The PDK used here is IHP SG13G2 with a modified .lib file: the timing, capacitance and power values were changed, while the .lef, .gds and wire RC files are unchanged. All results below are for the modified .lib, and differ from what the original PDK gives.

**src/rtl/adc_regs.sv**
```systemverilog
// Successive-approximation register for the ADC front end: one comparator decision per clock, MSB first.
// Optional `result` capture register is built when ADC_REGS_RESULT_EN is defined.
module adc_regs #(
    parameter int WIDTH = 10
) (
    input  logic             clk,
    input  logic             reset,
    input  logic             enable,
    input  logic             in,
    output logic [WIDTH-1:0] out,
    output logic             done,
    output logic             busy,
    output logic [1:0]       dbg_state
`ifdef ADC_REGS_RESULT_EN
    ,
    output logic [WIDTH-1:0] result
`endif
);

    localparam int IDX_W = $clog2(WIDTH);
    localparam logic [IDX_W-1:0] IDX_TOP  = IDX_W'(WIDTH - 1);
    localparam logic [WIDTH-1:0] MSB_CODE = {1'b1, {(WIDTH-1){1'b0}}};

    typedef enum logic [1:0] {
        IDLE    = 2'd0,
        CONVERT = 2'd1,
        DONE    = 2'd2
    } state_t;

    state_t           state;
    logic [IDX_W-1:0] idx;
    logic [WIDTH-1:0] conv_code;

    assign dbg_state = state;

    // Resolve the current bit from the comparator and raise the next trial bit below it.
    always_comb begin
        conv_code = out;
        conv_code[idx] = in;
        if (idx != '0) begin
            conv_code[idx - 1'b1] = 1'b1;
        end
    end

    always_ff @(posedge clk) begin
        if (reset) begin
            state <= IDLE;
            out   <= '0;
            done  <= 1'b0;
            busy  <= 1'b0;
            idx   <= IDX_TOP;
`ifdef ADC_REGS_RESULT_EN
            result <= '0;
`endif
        end else begin
            case (state)
                IDLE: begin
                    done <= 1'b0;
                    if (enable) begin
                        out   <= MSB_CODE;
                        idx   <= IDX_TOP;
                        busy  <= 1'b1;
                        state <= CONVERT;
                    end
                end
                CONVERT: begin
                    if (!enable) begin
                        // Abort: clear the trial code so the DAC returns to a known level.
                        state <= IDLE;
                        out   <= '0;
                        busy  <= 1'b0;
                    end else begin
                        out <= conv_code;
                        if (idx == '0) begin
                            state <= DONE;
                            done  <= 1'b1;
                            busy  <= 1'b0;
`ifdef ADC_REGS_RESULT_EN
                            result <= conv_code;
`endif
                        end else begin
                            idx <= idx - 1'b1;
                        end
                    end
                end
                DONE: begin
                    done <= 1'b0;
                    if (enable) begin
                        // Back-to-back: the next MSB trial loads on the edge leaving DONE.
                        out   <= MSB_CODE;
                        idx   <= IDX_TOP;
                        busy  <= 1'b1;
                        state <= CONVERT;
                    end else begin
                        state <= IDLE;
                    end
                end
                default: begin
                    state <= IDLE;
                    done  <= 1'b0;
                    busy  <= 1'b0;
                end
            endcase
        end
    end

endmodule

```
**config.mk**
```make
export PLATFORM = ihp-sg13g2
export DESIGN_NAME = adc_regs
export DESIGN_NICKNAME = d
export VERILOG_FILES = /design/src/rtl/adc_regs.sv
export SDC_FILE = /design/constraint.sdc
export NUM_CORES = 1
export LEC_CHECK = 0
export ABC_AREA = 1
export BUFFER_PORTS_ARGS = -buffer_cell sg13g2_buf_2
export CORE_ASPECT_RATIO = 0.75
export CORE_MARGIN = 25
export CORE_UTILIZATION = 30
export DETAILED_ROUTE_END_ITERATION = 7
export HOLD_SLACK_MARGIN = 0.03
export LIB_FILES = /design/modified/sg13g2_stdcell_typ_1p20V_25C.lib
export SYNTH_ARGS = -nofsm -noshare
export SYNTH_HDL_FRONTEND = slang
export SYNTH_SLANG_ARGS = --single-unit
```
**constraint.sdc**
```tcl
create_clock -name clk -period 1.1 [get_ports clk]
set_input_delay 0.11 -clock clk [delete_from_list [all_inputs] [get_ports clk]]
set_output_delay 0.11 -clock clk [all_outputs]
set_load 0.005 [all_outputs]
```
**ihp-sg13g2_excerpts/config.mk**
```make
# From ihp-sg13g2/config.mk (excerpt)
# A value set with ?= is a default, which the design's own settings replace.
export DONT_USE_CELLS += \
sg13g2_lgcp_1 \
sg13g2_sighold \
sg13g2_slgcp_1 \
sg13g2_dfrbp_2
export IO_PLACER_V ?= Metal2
export IO_PLACER_H ?= Metal3
export CORE_MARGIN ?= 17.5
export PLACE_DENSITY ?= 0.65
export MIN_ROUTING_LAYER    ?= Metal2
export MAX_ROUTING_LAYER    ?= Metal5
```
**ihp-sg13g2_excerpts/tech.lef**
```lef
# From ihp-sg13g2/lef/sg13g2_tech.lef (excerpt)
LAYER Metal2
  TYPE ROUTING ;
  DIRECTION VERTICAL ;
  PITCH 0.48 ;
  WIDTH 0.20 ;
END Metal2
LAYER Metal3
  TYPE ROUTING ;
  DIRECTION HORIZONTAL ;
  PITCH 0.42 ;
  WIDTH 0.20 ;
END Metal3
LAYER Metal4
  TYPE ROUTING ;
  DIRECTION VERTICAL ;
  PITCH 0.48 ;
  WIDTH 0.20 ;
END Metal4
LAYER Metal5
  TYPE ROUTING ;
  DIRECTION HORIZONTAL ;
  PITCH 0.42 ;
  WIDTH 0.20 ;
END Metal5
# From ihp-sg13g2/lef/sg13g2_stdcell.lef (excerpt)
SITE CoreSite
  CLASS CORE ;
  SIZE 0.48 BY 3.78 ;
END CoreSite
```
**ihp-sg13g2_excerpts/setRC.tcl**
```tcl
# From ihp-sg13g2/setRC.tcl (excerpt)
# kohm/um and pF/um, for estimates until the routed wires are extracted.
set_layer_rc -layer Metal2 -resistance 2.53519E-03 -capacitance 1.69121E-04
set_layer_rc -layer Metal3 -resistance 1.54329E-03 -capacitance 1.82832E-04
set_layer_rc -layer Metal4 -resistance 6.31424E-04 -capacitance 1.66454E-04
set_layer_rc -layer Metal5 -resistance 6.84051E-04 -capacitance 8.57431E-05
set_wire_rc -signal -resistance 2.07259E-03 -capacitance 1.73072E-04
set_wire_rc -clock -resistance 2.48603E-03 -capacitance 1.44812E-04
```
**ihp-sg13g2_excerpts/modified/cells.lib**
```liberty
/* Modified .lib (not the original IHP SG13G2 values) */
/* Excerpt of the modified library that the flow read. Cells: for some kinds of gate, the type with
   the most total area after synthesis (run 1). It also covers part of the worst setup path after
   synthesis (run 1). Some of that path's arcs have their delay table, with only the index points
   near the path's slews and loads. The other tables are samples, cut to their first index points.
   Other cells, attributes and tables are omitted. */
/* /design/modified/sg13g2_stdcell_typ_1p20V_25C.lib (modified) */
library (sg13g2_stdcell_typ_1p20V_25C) {
  delay_model : table_lookup;
  capacitive_load_unit (1,pf);
  leakage_power_unit : "1pW";
  time_unit : "1ns";
  voltage_unit : "1V";
  nom_voltage : 1.2;
  power_lut_template (POWER_7x7ds1) {
    variable_1 : input_transition_time;
    variable_2 : total_output_net_capacitance;
  }
  lu_table_template (TIMING_DELAY_7x7ds1) {
    variable_1 : input_net_transition;
    variable_2 : total_output_net_capacitance;
  }
  power_lut_template (passive_POWER_7x1ds1) {
    variable_1 : input_transition_time;
  }
  cell (sg13g2_a21oi_1) {
    area : 9.072;
    cell_leakage_power : 114.477;
    pin (Y) {
      direction : "output";
      function : "!((A1*A2)+B1)";
      timing () {
        related_pin : "A1";
        timing_sense : negative_unate;
        timing_type : combinational;
        cell_rise (TIMING_DELAY_7x7ds1) {
          index_1 ("0.0186, 0.0966");
          index_2 ("0.001, 0.0234");
          values ( \
            "0.0539467, 0.205508", \
            "0.083545, 0.242836" \
          );
        }
      }
    }
    pin (A1) {
      direction : "input";
      capacitance : 0.00295364;
    }
    pin (A2) {
      direction : "input";
      capacitance : 0.0029885;
    }
    pin (B1) {
      direction : "input";
      capacitance : 0.00282072;
    }
  }
  cell (sg13g2_and3_1) {
    area : 12.7008;
    cell_leakage_power : 142.262;
    pin (X) {
      direction : "output";
      function : "(A*B*C)";
      timing () {
        related_pin : "A";
        timing_sense : positive_unate;
        timing_type : combinational;
        cell_rise (TIMING_DELAY_7x7ds1) {
          index_1 ("0.0186, 0.0966");
          index_2 ("0.001, 0.0234");
          values ( \
            "0.0818094, 0.150612", \
            "0.110747, 0.180014" \
          );
        }
      }
    }
    pin (A) {
      direction : "input";
      capacitance : 0.00284001;
    }
    pin (B) {
      direction : "input";
      capacitance : 0.00281614;
    }
    pin (C) {
      direction : "input";
      capacitance : 0.00282518;
    }
  }
  cell (sg13g2_buf_4) {
    area : 14.5152;
    cell_leakage_power : 283.377;
    pin (X) {
      direction : "output";
      function : "A";
      timing () {
        related_pin : "A";
        timing_sense : positive_unate;
        timing_type : combinational;
        cell_fall (TIMING_DELAY_7x7ds1) {
          index_1 ("0.0186, 0.0966");
          index_2 ("0.001, 0.0936, 0.156");
          values ( \
            "0.0493312, 0.10005, 0.128027", \
            "0.0788776, 0.130393, 0.158494" \
          );
        }
      }
    }
    pin (A) {
      direction : "input";
      capacitance : 0.00377619;
    }
  }
  cell (sg13g2_dfrbpq_1) {
    area : 48.9888;
    cell_leakage_power : 408.413;
    pin (Q) {
      direction : "output";
      function : "IQ";
      timing () {
        related_pin : "CLK";
        timing_sense : non_unate;
        timing_type : rising_edge;
        cell_fall (TIMING_DELAY_7x7ds1) {
          index_1 ("0.0186, 0.0966");
          index_2 ("0.001, 0.0234");
          values ( \
            "0.124971, 0.169386", \
            "0.155434, 0.199951" \
          );
        }
      }
    }
    pin (CLK) {
      direction : "input";
      capacitance : 0.00207726;
      internal_power () {
        rise_power (passive_POWER_7x1ds1) {
          index_1 ("0.0186, 0.0966, 0.174");
          values ( \
            "0.0161283, 0.0155643, 0.0156029" \
          );
        }
      }
    }
    pin (D) {
      direction : "input";
      capacitance : 0.00106471;
    }
    pin (RESET_B) {
      direction : "input";
      capacitance : 0.00381499;
    }
    ff (IQ,IQN) {
      clear : "RESET_B'";
      clocked_on : "CLK";
      next_state : "D";
    }
  }
  cell (sg13g2_inv_1) {
    area : 5.4432;
    cell_leakage_power : 63.6332;
    pin (Y) {
      direction : "output";
      function : "!(A)";
      timing () {
        related_pin : "A";
        timing_sense : negative_unate;
        timing_type : combinational;
        cell_rise (TIMING_DELAY_7x7ds1) {
          index_1 ("0.0186, 0.0966, 0.174");
          index_2 ("0.001, 0.0234");
          values ( \
            "0.0220042, 0.0908397", \
            "0.0426217, 0.136296", \
            "0.0529215, 0.172302" \
          );
        }
      }
    }
    pin (A) {
      direction : "input";
      capacitance : 0.00324022;
    }
  }
  cell (sg13g2_nand2_1) {
    area : 7.2576;
    cell_leakage_power : 125.931;
    pin (Y) {
      direction : "output";
      function : "!(A*B)";
      internal_power () {
        related_pin : "B";
        rise_power (POWER_7x7ds1) {
          index_1 ("0.0186, 0.0966, 0.174");
          index_2 ("0.001, 0.0234");
          values ( \
            "0.00335676, 0.00361065", \
            "0.00309425, 0.0033764", \
            "0.00329445, 0.00327028" \
          );
        }
      }
    }
    pin (A) {
      direction : "input";
      capacitance : 0.00259734;
    }
    pin (B) {
      direction : "input";
      capacitance : 0.00268031;
    }
  }
  cell (sg13g2_nand2_2) {
    area : 10.8864;
    pin (Y) {
      direction : "output";
      function : "!(A*B)";
      timing () {
        related_pin : "A";
        timing_sense : negative_unate;
        timing_type : combinational;
        cell_fall (TIMING_DELAY_7x7ds1) {
          index_1 ("0.0966, 0.174");
          index_2 ("0.001, 0.0468");
          values ( \
            "0.0428245, 0.149499", \
            "0.0532043, 0.181142" \
          );
        }
      }
    }
    pin (A) {
      direction : "input";
      capacitance : 0.00503246;
    }
    pin (B) {
      direction : "input";
      capacitance : 0.00514182;
    }
  }
  cell (sg13g2_nor2_2) {
    area : 10.8864;
    cell_leakage_power : 167.52;
    pin (Y) {
      direction : "output";
      function : "!(A+B)";
      timing () {
        related_pin : "B";
        timing_sense : negative_unate;
        timing_type : combinational;
        cell_rise (TIMING_DELAY_7x7ds1) {
          index_1 ("0.0186, 0.0966");
          index_2 ("0.001, 0.0234");
          values ( \
            "0.0329246, 0.105276", \
            "0.05468, 0.141237" \
          );
        }
      }
    }
    pin (A) {
      direction : "input";
      capacitance : 0.00568725;
    }
    pin (B) {
      direction : "input";
      capacitance : 0.00549223;
    }
  }
  cell (sg13g2_o21ai_1) {
    area : 9.072;
    cell_leakage_power : 150.702;
    pin (Y) {
      direction : "output";
      function : "!((A1+A2)*B1)";
      timing () {
        related_pin : "A2";
        timing_sense : negative_unate;
        timing_type : combinational;
        cell_rise (TIMING_DELAY_7x7ds1) {
          index_1 ("0.0186, 0.0966, 0.174");
          index_2 ("0.001, 0.0234, 0.039");
          values ( \
            "0.0526354, 0.194728, 0.291362", \
            "0.0791077, 0.226793, 0.323744", \
            "0.0976878, 0.258116, 0.355461" \
          );
        }
      }
      internal_power () {
        related_pin : "B1";
        rise_power (POWER_7x7ds1) {
          index_1 ("0.0186, 0.0966, 0.174");
          index_2 ("0.001, 0.0234");
          values ( \
            "0.00243386, 0.00317192", \
            "0.00221345, 0.00283272", \
            "0.00242654, 0.00262483" \
          );
        }
      }
    }
    pin (A1) {
      direction : "input";
      capacitance : 0.00380985;
    }
    pin (A2) {
      direction : "input";
      capacitance : 0.00377488;
    }
    pin (B1) {
      direction : "input";
      capacitance : 0.00362688;
    }
  }
  cell (sg13g2_tiehi) {
    area : 7.2576;
    cell_leakage_power : 79.5506;
    pin (L_HI) {
      direction : "output";
      function : "1";
    }
  }
}
```
(results with the modified .lib)
The excerpt's cells in the synthesized netlist (run 1)
Instances and area
  dfrbpq_1: number 18, area 881.8 um^2
  nand2_1: number 44, area 319.3 um^2
  o21ai_1: number 21, area 190.5 um^2
  inv_1: number 19, area 103.4 um^2
  nand2_2: number 5, area 54.4 um^2
  nor2_2: number 5, area 54.4 um^2
  buf_4: number 1, area 14.5 um^2
  and3_1: number 1, area 12.7 um^2
  a21oi_1: number 1, area 9.1 um^2
  tiehi: number 1, area 7.3 um^2
  other types (9): number 32, area 286.7 um^2
  total: number 148, area 1934.2 um^2

Worst setup path after synthesis (run 1), arc by arc
OpenSTA, ideal clock, no wires.
Start of the path
  kind: register to register
  launch clock arrival: 0.0000 ns
Arc by arc
  dfrbpq_1: arc CLK->Q, transitions rise->fall, input slew 0.0000 ns, load capacitance 0.0100 pF, cell delay 0.1355 ns, output arrival 0.1355 ns
  nand2b_2: arc A_N->Y, transitions fall->fall, input slew 0.0325 ns, load capacitance 0.0176 pF, cell delay 0.1134 ns, output arrival 0.2488 ns
  nor2_2: arc B->Y, transitions fall->rise, input slew 0.0619 ns, load capacitance 0.0188 pF, cell delay 0.1089 ns, output arrival 0.3578 ns
  nand2_2: arc A->Y, transitions rise->fall, input slew 0.1055 ns, load capacitance 0.0099 pF, cell delay 0.0652 ns, output arrival 0.4230 ns
  buf_4: arc A->X, transitions fall->fall, input slew 0.0494 ns, load capacitance 0.0356 pF, cell delay 0.0801 ns, output arrival 0.5031 ns
  o21ai_1: arc A2->Y, transitions fall->rise, input slew 0.0334 ns, load capacitance 0.0026 pF, cell delay 0.0681 ns, output arrival 0.5712 ns
  nand2_1: arc A->Y, transitions rise->fall, input slew 0.0588 ns, load capacitance 0.0035 pF, cell delay 0.0472 ns, output arrival 0.6184 ns
  o21ai_1: arc B1->Y, transitions fall->rise, input slew 0.0352 ns, load capacitance 0.0011 pF, cell delay 0.0283 ns, output arrival 0.6467 ns
End of the path
  data arrival time: 0.6467 ns
  required time: 0.9999 ns
  slack: 0.3532 ns

(results with the modified .lib)
==> reports/results.ini, run 1 <==
[finish]
synthToLayoutAreaGrowth_pct = 18.5
fin_area_um2 = 2290
final_layout_size_suffix_gt1_share_pct = 20.6
diodes = 0
num-nets-final = 193

[logic_synthesis]
syn_inst = 148
ys_top_cells_by_area = dfrbpq_1 46%, nand2_1 17%, o21ai_1 9.8%, nand3_1 6.1%, inv_1 5.3%
synth_top_area_share_pct = 45.6
synth_warnings = 1
yosys-top-cells-count = 44 x nand2_1, 21 x o21ai_1, 19 x inv_1, 18 x dfrbpq_1, 13 x nand3_1
ys.flop_type = dfrbpq_1
synthesis.area_um2 = 1930
ys_types = 19
yosysSeqAreaShare_pct = 45.6
syn_avg_cell_area_um2 = 13.1
synth-seq-cells = 18
yosysMostFrequentCell = nand2_1
synth_area_leader_cell = dfrbpq_1

[floorplanning]
die_y_um = 120
taps = 0
die_w_um = 143
start_util_pct = 30.8
io_pins = 18
core_um2 = 6270
die-area_um2 = 17100
rows = 18

[sta]
relSlewSlack_pct = 93.6
worstMarginPinSlew_ps = 160
fin_skew_ps = 4.32
fanout_violations = 0
rsz0062_at_grt = no
slew_viol_final = 0
hold_viol_final = 0
setup-violations-final = 0
min_period_ps = 901
fin_crit_sh_pct = 81.9
worst_slack_ps = 199
tns_ps = 0
fmax_ghz = 1.11

[power]
powerDensity_nw_per_um2 = 797
leakage_uw = 0.335
vdd_drop_max_mv = 7.67

[min_path]
worstHoldStart = enable
hold_path_depth = 5
hold_path.class = in2reg
hold_end = busy$_SDFFE_PP0P_

[placement]
place_area_um2 = 2200
hpwl_um = 2930
gp_congestion = 0.489
port_buffers = 17
place_ws_ps = 206

[cts]
post-cts-setup-buffers = 0
htreeDepth = 2
root_buffer = buf_4
cts.sinks = 18
cts-hold-fix-buffers = 0
numCtsBuffers = 5
cts_max_path_buffers = 2
cts_resized = 0
clkLatencyLatePin_ps = 140
clkTransAtPathRegs_ps = 30
cts_tree = done

[worst_setup_path]
r2r_slack_ps = 200
cp_cell_sequence = nand2b_2 > nor2_2 > nand2_2 > inv_2 > nand2_1 > nand2_1 > nand2_1 > o21ai_1
cp_top_family = simple AND/OR/NAND/NOR gates
rr_worst_depth = 8
startpoint_type = flip-flop
crit_path_max_fanout = 6
cp_slowest_cell = dfrbpq_1
crit_path_start = dbg_state[1]$_SDFFE_PP0P_
r2r-end = out[3]$_SDFFE_PP0P_
worstPathRequired_ps = 1140
path_class = reg2reg
worstPathArrival_ps = 940
crit_top_cell = nand2_1
path_buf_inv = 1
cp-end-kind = flip-flop
slowest_delay_ps = 150
r2r-start = dbg_state[1]$_SDFFE_PP0P_

[detailed_routing]
via_per_inst = 5.20
drt_iter0_markers = 35
num_vias = 982
wl_per_cell_um = 19.1
drtPass1Iterations = 3
drc = 0
ant_nets = 0
finalWirelength_um = 3610

[run]
cap_viol_max_count = 0

[global_route]
grt_pass1_wl_um = 5850
grt_max_degree = 9
track_usage_pct = 3.13
antenna_found_initial = 0
grt_pass1_vias = 1067
grt_overflow = 0

[status]
status = finished, final reports clean

[state kept, by name, indices dropped and copies added (netlist names)]
name       count
out           10
idx            4
dbg_state      2
busy           1
done           1
[cell usage in the layout (no fill, tap or decap)]
| cell type | netlist | final |
|---|---|---|
| and2_1 | 1 | 1 |
| tiehi | 1 | 18 |
| nor3_1 | 1 | 1 |
| buf_1 | 1 | 4 |
| nor2b_1 | 1 | 1 |
| nand2_2 | 5 | 5 |
| buf_2 | 0 | 17 |
| inv_2 | 4 | 4 |
| nand4_1 | 1 | 1 |
| nand3_1 | 13 | 13 |
| o21ai_1 | 21 | 21 |
| nor2_2 | 5 | 5 |
| dfrbpq_1 | 18 | 18 |
| nand2_1 | 44 | 44 |
| inv_1 | 19 | 19 |
| buf_4 | 1 | 5 |
| a21oi_1 | 1 | 1 |
| nand2b_2 | 3 | 3 |
| nor2_1 | 7 | 7 |
| and3_1 | 1 | 1 |
[logic make-up (layout without fill, tap and decap cells)]
kind of cell | Yosys count | after routing | share of synthesized area [%]
buffers and inverters | 25 | 49 | 7.97
and+or+nand+nor | 82 | 82 | 35.7
other | 1 | 18 | 0.375
AOI/OAI and AO/OA | 22 | 22 | 10.3
DFF | 18 | 18 | 45.6
[worst max-delay path by stage]
stage / end / slack, ps / cells after the start
2_1_floorplan: out[2]$_SDFFE_PP0P_ / 350 / 7
4_1_cts: out[3]$_SDFFE_PP0P_ / 200 / 8
5_1_grt: out[3]$_SDFFE_PP0P_ / 110 / 8
6_report: out[3]$_SDFFE_PP0P_ / 200 / 8
3_3_place_gp: out[3]$_SDFFE_PP0P_ / 210 / 8
3_5_place_dp: out[3]$_SDFFE_PP0P_ / 210 / 8
[worst min-delay path, stage by stage]
cell and delay [ps]:
buf_2 60, nand2b_2 50, nand2_1 50, nand2_1 30, inv_1 30
[layout make-up]
| class | instances | area, um2 |
|---|---|---|
| multi-input cells | 104 | 891 |
| fillers | 443 | 3980 |
| flip-flops and latches | 18 | 882 |
| tie cells | 18 | 131 |
| inverters | 23 | 132 |
| repair buffers | 19 | 169 |
| clock buffers | 7 | 87.1 |
[metal layers]
metal	track usage (%)	wire [um]
Metal5	0	0
Metal4	0.0824	41
Metal3	6.12	1910
Metal2	6.29	1650
[where the power goes]
group | total [uW] | switching (uW) | internal [uW]
Sequential | 1320 | 10.6 | 1310
Clock | 360 | 139 | 221
Combinational | 144 | 79.3 | 65.0
[through the flow]
stage / hold WS (ps) / utilization (%) / power [uW] / std cells
2_1_floorplan: 218 / - / 1440 / 165
3_3_place_gp: 222 / 35.2 / 1480 / 182
3_5_place_dp: 223 / 35.2 / 1480 / 182
4_1_cts: 203 / 36.5 / 1840 / 189
5_1_grt: 221 / 36.5 / 1890 / 189
6_report: 210 / 36.5 / 1830 / 189
Power figures use the tool's default switching activity.
==> inputs of run 2 (changes only) <==
==> constraint.sdc (replaced) <==
create_clock -name clk -period 0.8 [get_ports clk]
set_input_delay 0.08 -clock clk [delete_from_list [all_inputs] [get_ports clk]]
set_output_delay 0.08 -clock clk [all_outputs]
set_load 0.005 [all_outputs]
(results with the modified .lib)
==> reports/results.ini, run 2 (synthesized netlist as in run 1, its figures left out) <==
[status]
status = finished, final reports clean

[power]
vdd_drop_max_mv = 11.3
leakage_uw = 0.317
powerDensity_nw_per_um2 = 1000

[detailed_routing]
drtPass1Iterations = 4
ant_nets = 0
finalWirelength_um = 3630
drt_iter0_markers = 36
wl_per_cell_um = 16.8
via_per_inst = 4.78
drc = 0
num_vias = 1032

[worst_setup_path]
slowest_delay_ps = 140
worstPathRequired_ps = 840
startpoint_type = flip-flop
worstPathArrival_ps = 830
path_buf_inv = 1
cp_slowest_cell = dfrbpq_1
cp-end-kind = flip-flop
cp_cell_sequence = nand2b_2 > nor2_2 > nand2_2 > buf_4 > o21ai_1 > nand2_1 > o21ai_1
path_class = reg2reg
cp_top_family = simple AND/OR/NAND/NOR gates
crit_top_cell = o21ai_1
crit_path_max_fanout = 6

[placement]
place_ws_ps = 18.2
port_buffers = 17
gp_congestion = 0.485
hpwl_um = 2990

[sta]
fin_crit_sh_pct = 98.5
tns_ps = 0
setup-violations-final = 0
worstMarginPinSlew_ps = 139
rsz0062_at_grt = yes
fin_skew_ps = 1.93
hold_viol_final = 0
min_period_ps = 788
relSlewSlack_pct = 94.5
worst_slack_ps = 11.9
holdWs_ps = 179
fmax_ghz = 1.27
slew_viol_final = 0
fanout_violations = 0

[cts]
cts.sinks = 18
cts-hold-fix-buffers = 0
htreeDepth = 2
root_buffer = buf_4
numCtsBuffers = 5
clkLatencyLatePin_ps = 140
cts_tree = done
clkTransAtPathRegs_ps = 30
cts_max_path_buffers = 2

[finish]
final_common_cell = nand2_1
final_core_util_pct = 40.5
regMostFlops = out
synthToLayoutAreaGrowth_pct = 31.4
layout_common_cells = 41 x nand2_1, 27 x buf_1, 21 x o21ai_1, 20 x buf_2, 18 x tiehi
diodes = 0
largest_reg_flops = 10
n_fill_cell = 421
num-nets-final = 220
final_layout_size_suffix_gt1_share_pct = 25.9

[global_route]
grt_pass1_wl_um = 5710
grt_max_degree = 8
antenna_found_initial = 0
track_usage_pct = 3.02
grt_pass1_vias = 1069
grt_overflow = 0

[floorplanning]
core_um2 = 6270
die_w_um = 143
taps = 0
rows = 18
die_y_um = 120
die-area_um2 = 17100
io_pins = 18
start_util_pct = 30.8

[run]
cap_viol_max_count = 0

[min_path]
hold_path.class = in2reg

## run 2: changes by cell type in the layout (fill, tap and decap cells not counted), sizes merged
cell  delta
buf     +27
## run 2: metrics by stage
step	area, um2	cells	power, uW
global placement	2330	199	2050
detailed placement	2330	199	2050
CTS	2420	206	2540
floorplan	2060	165	1980
global route	2540	216	2640
finish	2540	216	2550
## run 2: final timing paths
| check | start | endpoint | slack, ps | depth (start not counted) |
|---|---|---|---|---|
| hold / removal | in | out[2]$_SDFFE_PP0P_ | 180 | 5 |
| hold reg to reg | out[4]$_SDFFE_PP0P_ | out[4]$_SDFFE_PP0P_ | 230 | 2 |
| setup reg to reg | dbg_state[1]$_SDFFE_PP0P_ | out[2]$_SDFFE_PP0P_ | 10 | 7 |
| setup / recovery | dbg_state[1]$_SDFFE_PP0P_ | out[2]$_SDFFE_PP0P_ | 10 | 7 |
## run 2: cell type report
type                    instances  area (um2)  share of cell area [%]
multi-input cells             104         916                    36.0
flip-flops and latches         18         891                    35.0
repair buffers                 46         377                    14.8
inverters                      23         140                    5.50
tie cells                      18         131                    5.14
clock buffers                   7        87.1                    3.43
## run 2: routing by layer
metal   track usage, %  routed length [um]
Metal2            6.13                1740
Metal4               0                  28
Metal3            5.93                1860
Metal5               0                   0
## run 2: tightest hold or removal path, stage by stage
cell and delay [ps]:
buf_2 60, nand2_1 30, nand2_1 40, inv_1 40, o21ai_1 40
## run 2: where the power goes
| group | internal, uW | switching (uW) | total (uW) |
|---|---|---|---|
| sequential | 1810 | 12.2 | 1820 |
| clock | 303 | 180 | 484 |
| combinational | 120 | 120 | 241 |
## run 2: what timing repair did
action,4_1_cts,5_1_grt
endpoints found under the setup margin,0,13
hold endpoints to repair,0,0
setup buffers,0,12
gates resized for setup,0,16
==> inputs of run 3 (changes only) <==
==> constraint.sdc (replaced) <==
create_clock -name clk -period 1 [get_ports clk]
set_input_delay 0.1 -clock clk [delete_from_list [all_inputs] [get_ports clk]]
set_output_delay 0.1 -clock clk [all_outputs]
set_load 0.005 [all_outputs]
(results with the modified .lib)
==> reports/results.ini, run 3 (synthesized netlist as in run 1, its figures left out) <==
[status]
status = finished, final reports clean

[global_route]
grt_pass1_vias = 1039
grt_pass1_wl_um = 5940
track_usage_pct = 3.18
antenna_found_initial = 0
grt_max_degree = 9
grt_overflow = 0

[worst_setup_path]
path_class = reg2reg
cp_cell_sequence = nand2b_2 > nor2_2 > nand2_2 > buf_1 > o21ai_1
rr_worst_depth = 5
worstPathArrival_ps = 950
r2r_slack_ps = 80
path_buf_inv = 1
slowest_delay_ps = 150
startpoint_type = flip-flop
cp-end-kind = flip-flop
cp_top_family = simple AND/OR/NAND/NOR gates
cp_num_cells = 5
crit_path_max_fanout = 7
worstPathRequired_ps = 1040
cp_slowest_cell = dfrbpq_1

[sta]
holdWs_ps = 199
fmax_ghz = 1.09
relSlewSlack_pct = 93.2
fin_crit_sh_pct = 91.8
hold_viol_final = 0
tns_ps = 0
slew_viol_final = 0
rsz0062_at_grt = no
min_period_ps = 918
worstMarginPinSlew_ps = 170
setup-violations-final = 0
fanout_violations = 0
fin_skew_ps = 2.05

[power]
vdd_drop_max_mv = 5.83
powerDensity_nw_per_um2 = 874
leakage_uw = 0.336

[cts]
post-cts-setup-buffers = 0
numCtsBuffers = 5
cts.sinks = 18
root_buffer = buf_4
cts_resized = 0
clkTransAtPathRegs_ps = 30
htreeDepth = 2
cts_tree = done
clkLatencyLatePin_ps = 140
cts_max_path_buffers = 2
cts-hold-fix-buffers = 0

[run]
cap_viol_max_count = 0

[detailed_routing]
wl_metal3_um = 1900
drt-metal2-wl_um = 1650
drt_iter0_markers = 29
ant_nets = 0
wl_per_cell_um = 19.0
dr_wl_metal4_um = 53
num_vias = 974
via_per_inst = 5.13
finalWirelength_um = 3600
drc = 0
drtPass1Iterations = 4

[finish]
layout_common_cells = 44 x nand2_1, 21 x o21ai_1, 19 x inv_1, 18 x dfrbpq_1, 18 x tiehi
num-nets-final = 194
regMostFlops = out
instances_no_fill = 190
final_common_cell = nand2_1
largest_reg_flops = 10
fin_area_um2 = 2300
diodes = 0
synthToLayoutAreaGrowth_pct = 18.9
final_layout_size_suffix_gt1_share_pct = 20.5

[placement]
hpwl_um = 2940
gp_congestion = 0.489
dp.cells = 183
place_area_um2 = 2210
port_buffers = 17

[floorplanning]
die-area_um2 = 17100
die_w_um = 143
die_y_um = 120
start_util_pct = 30.8
io_pins = 18
taps = 0
core_um2 = 6270
rows = 18

[min_path]
hold_path_depth = 5
hold_path.class = in2reg

==> run 3: changes by cell type in the layout (fill, tap and decap cells not counted), moves of 2 or more <==
cell | before | now
nand2_2 | 8 | 5
buf_1 | 27 | 5
nor2_1 | 5 | 7
dfrbpq_2 | 5 | 0
nor2_2 | 7 | 5
buf_2 | 20 | 17
dfrbpq_1 | 13 | 18
inv_1 | 17 | 19
nand2_1 | 41 | 44
==> run 3: final timing paths <==
path / to / from
max: out[8]$_SDFFE_PP0P_ / dbg_state[1]$_SDFFE_PP0P_
min: out[2]$_SDFFE_PP0P_ / in
max reg2reg: out[8]$_SDFFE_PP0P_ / dbg_state[1]$_SDFFE_PP0P_
min reg2reg: out[4]$_SDFFE_PP0P_ / out[4]$_SDFFE_PP0P_
==> run 3: power breakdown <==
part | switching [uW] | internal (uW)
clock network | 153 | 243
logic | 87.8 | 71.5
registers | 11.0 | 1440
total | 252 | 1760
==> run 3: final cells by class <==
| class | count | area [um2] |
|---|---|---|
| Timing Repair Buffer | 20 | 176 |
| Multi-Input combinational cell | 104 | 891 |
| Clock buffer | 7 | 87.1 |
| Fill cell | 434 | 3970 |
| Inverter | 23 | 132 |
| Tie cell | 18 | 131 |
| Sequential cell | 18 | 882 |
==> run 3: through the flow <==
step	setup slack (ps)	power (uW)	util [%]
2_1_floorplan	253	1580	-
3_5_place_dp	92.8	1620	35.3
6_report	82.2	2010	36.7
4_1_cts	86.6	2020	36.7
5_1_grt	1.73	2080	36.7
3_3_place_gp	112	1620	35.3
==> run 3: worst reg2reg max path: stages, from the launching register on <==
cell and delay (ps):
dfrbpq_1 150, nand2b_2 140, nor2_2 150, nand2_2 130
buf_1 140, o21ai_1 110
==> run 3: metal layers <==
metal | up-vias | global-route usage [%] | part of all wire, %
Metal5 | - | 0 | 0.14
Metal1 | 543 | - | -
Metal4 | 2 | 0.0275 | 1.5
Metal3 | 13 | 6.16 | 53
Metal2 | 416 | 6.51 | 46
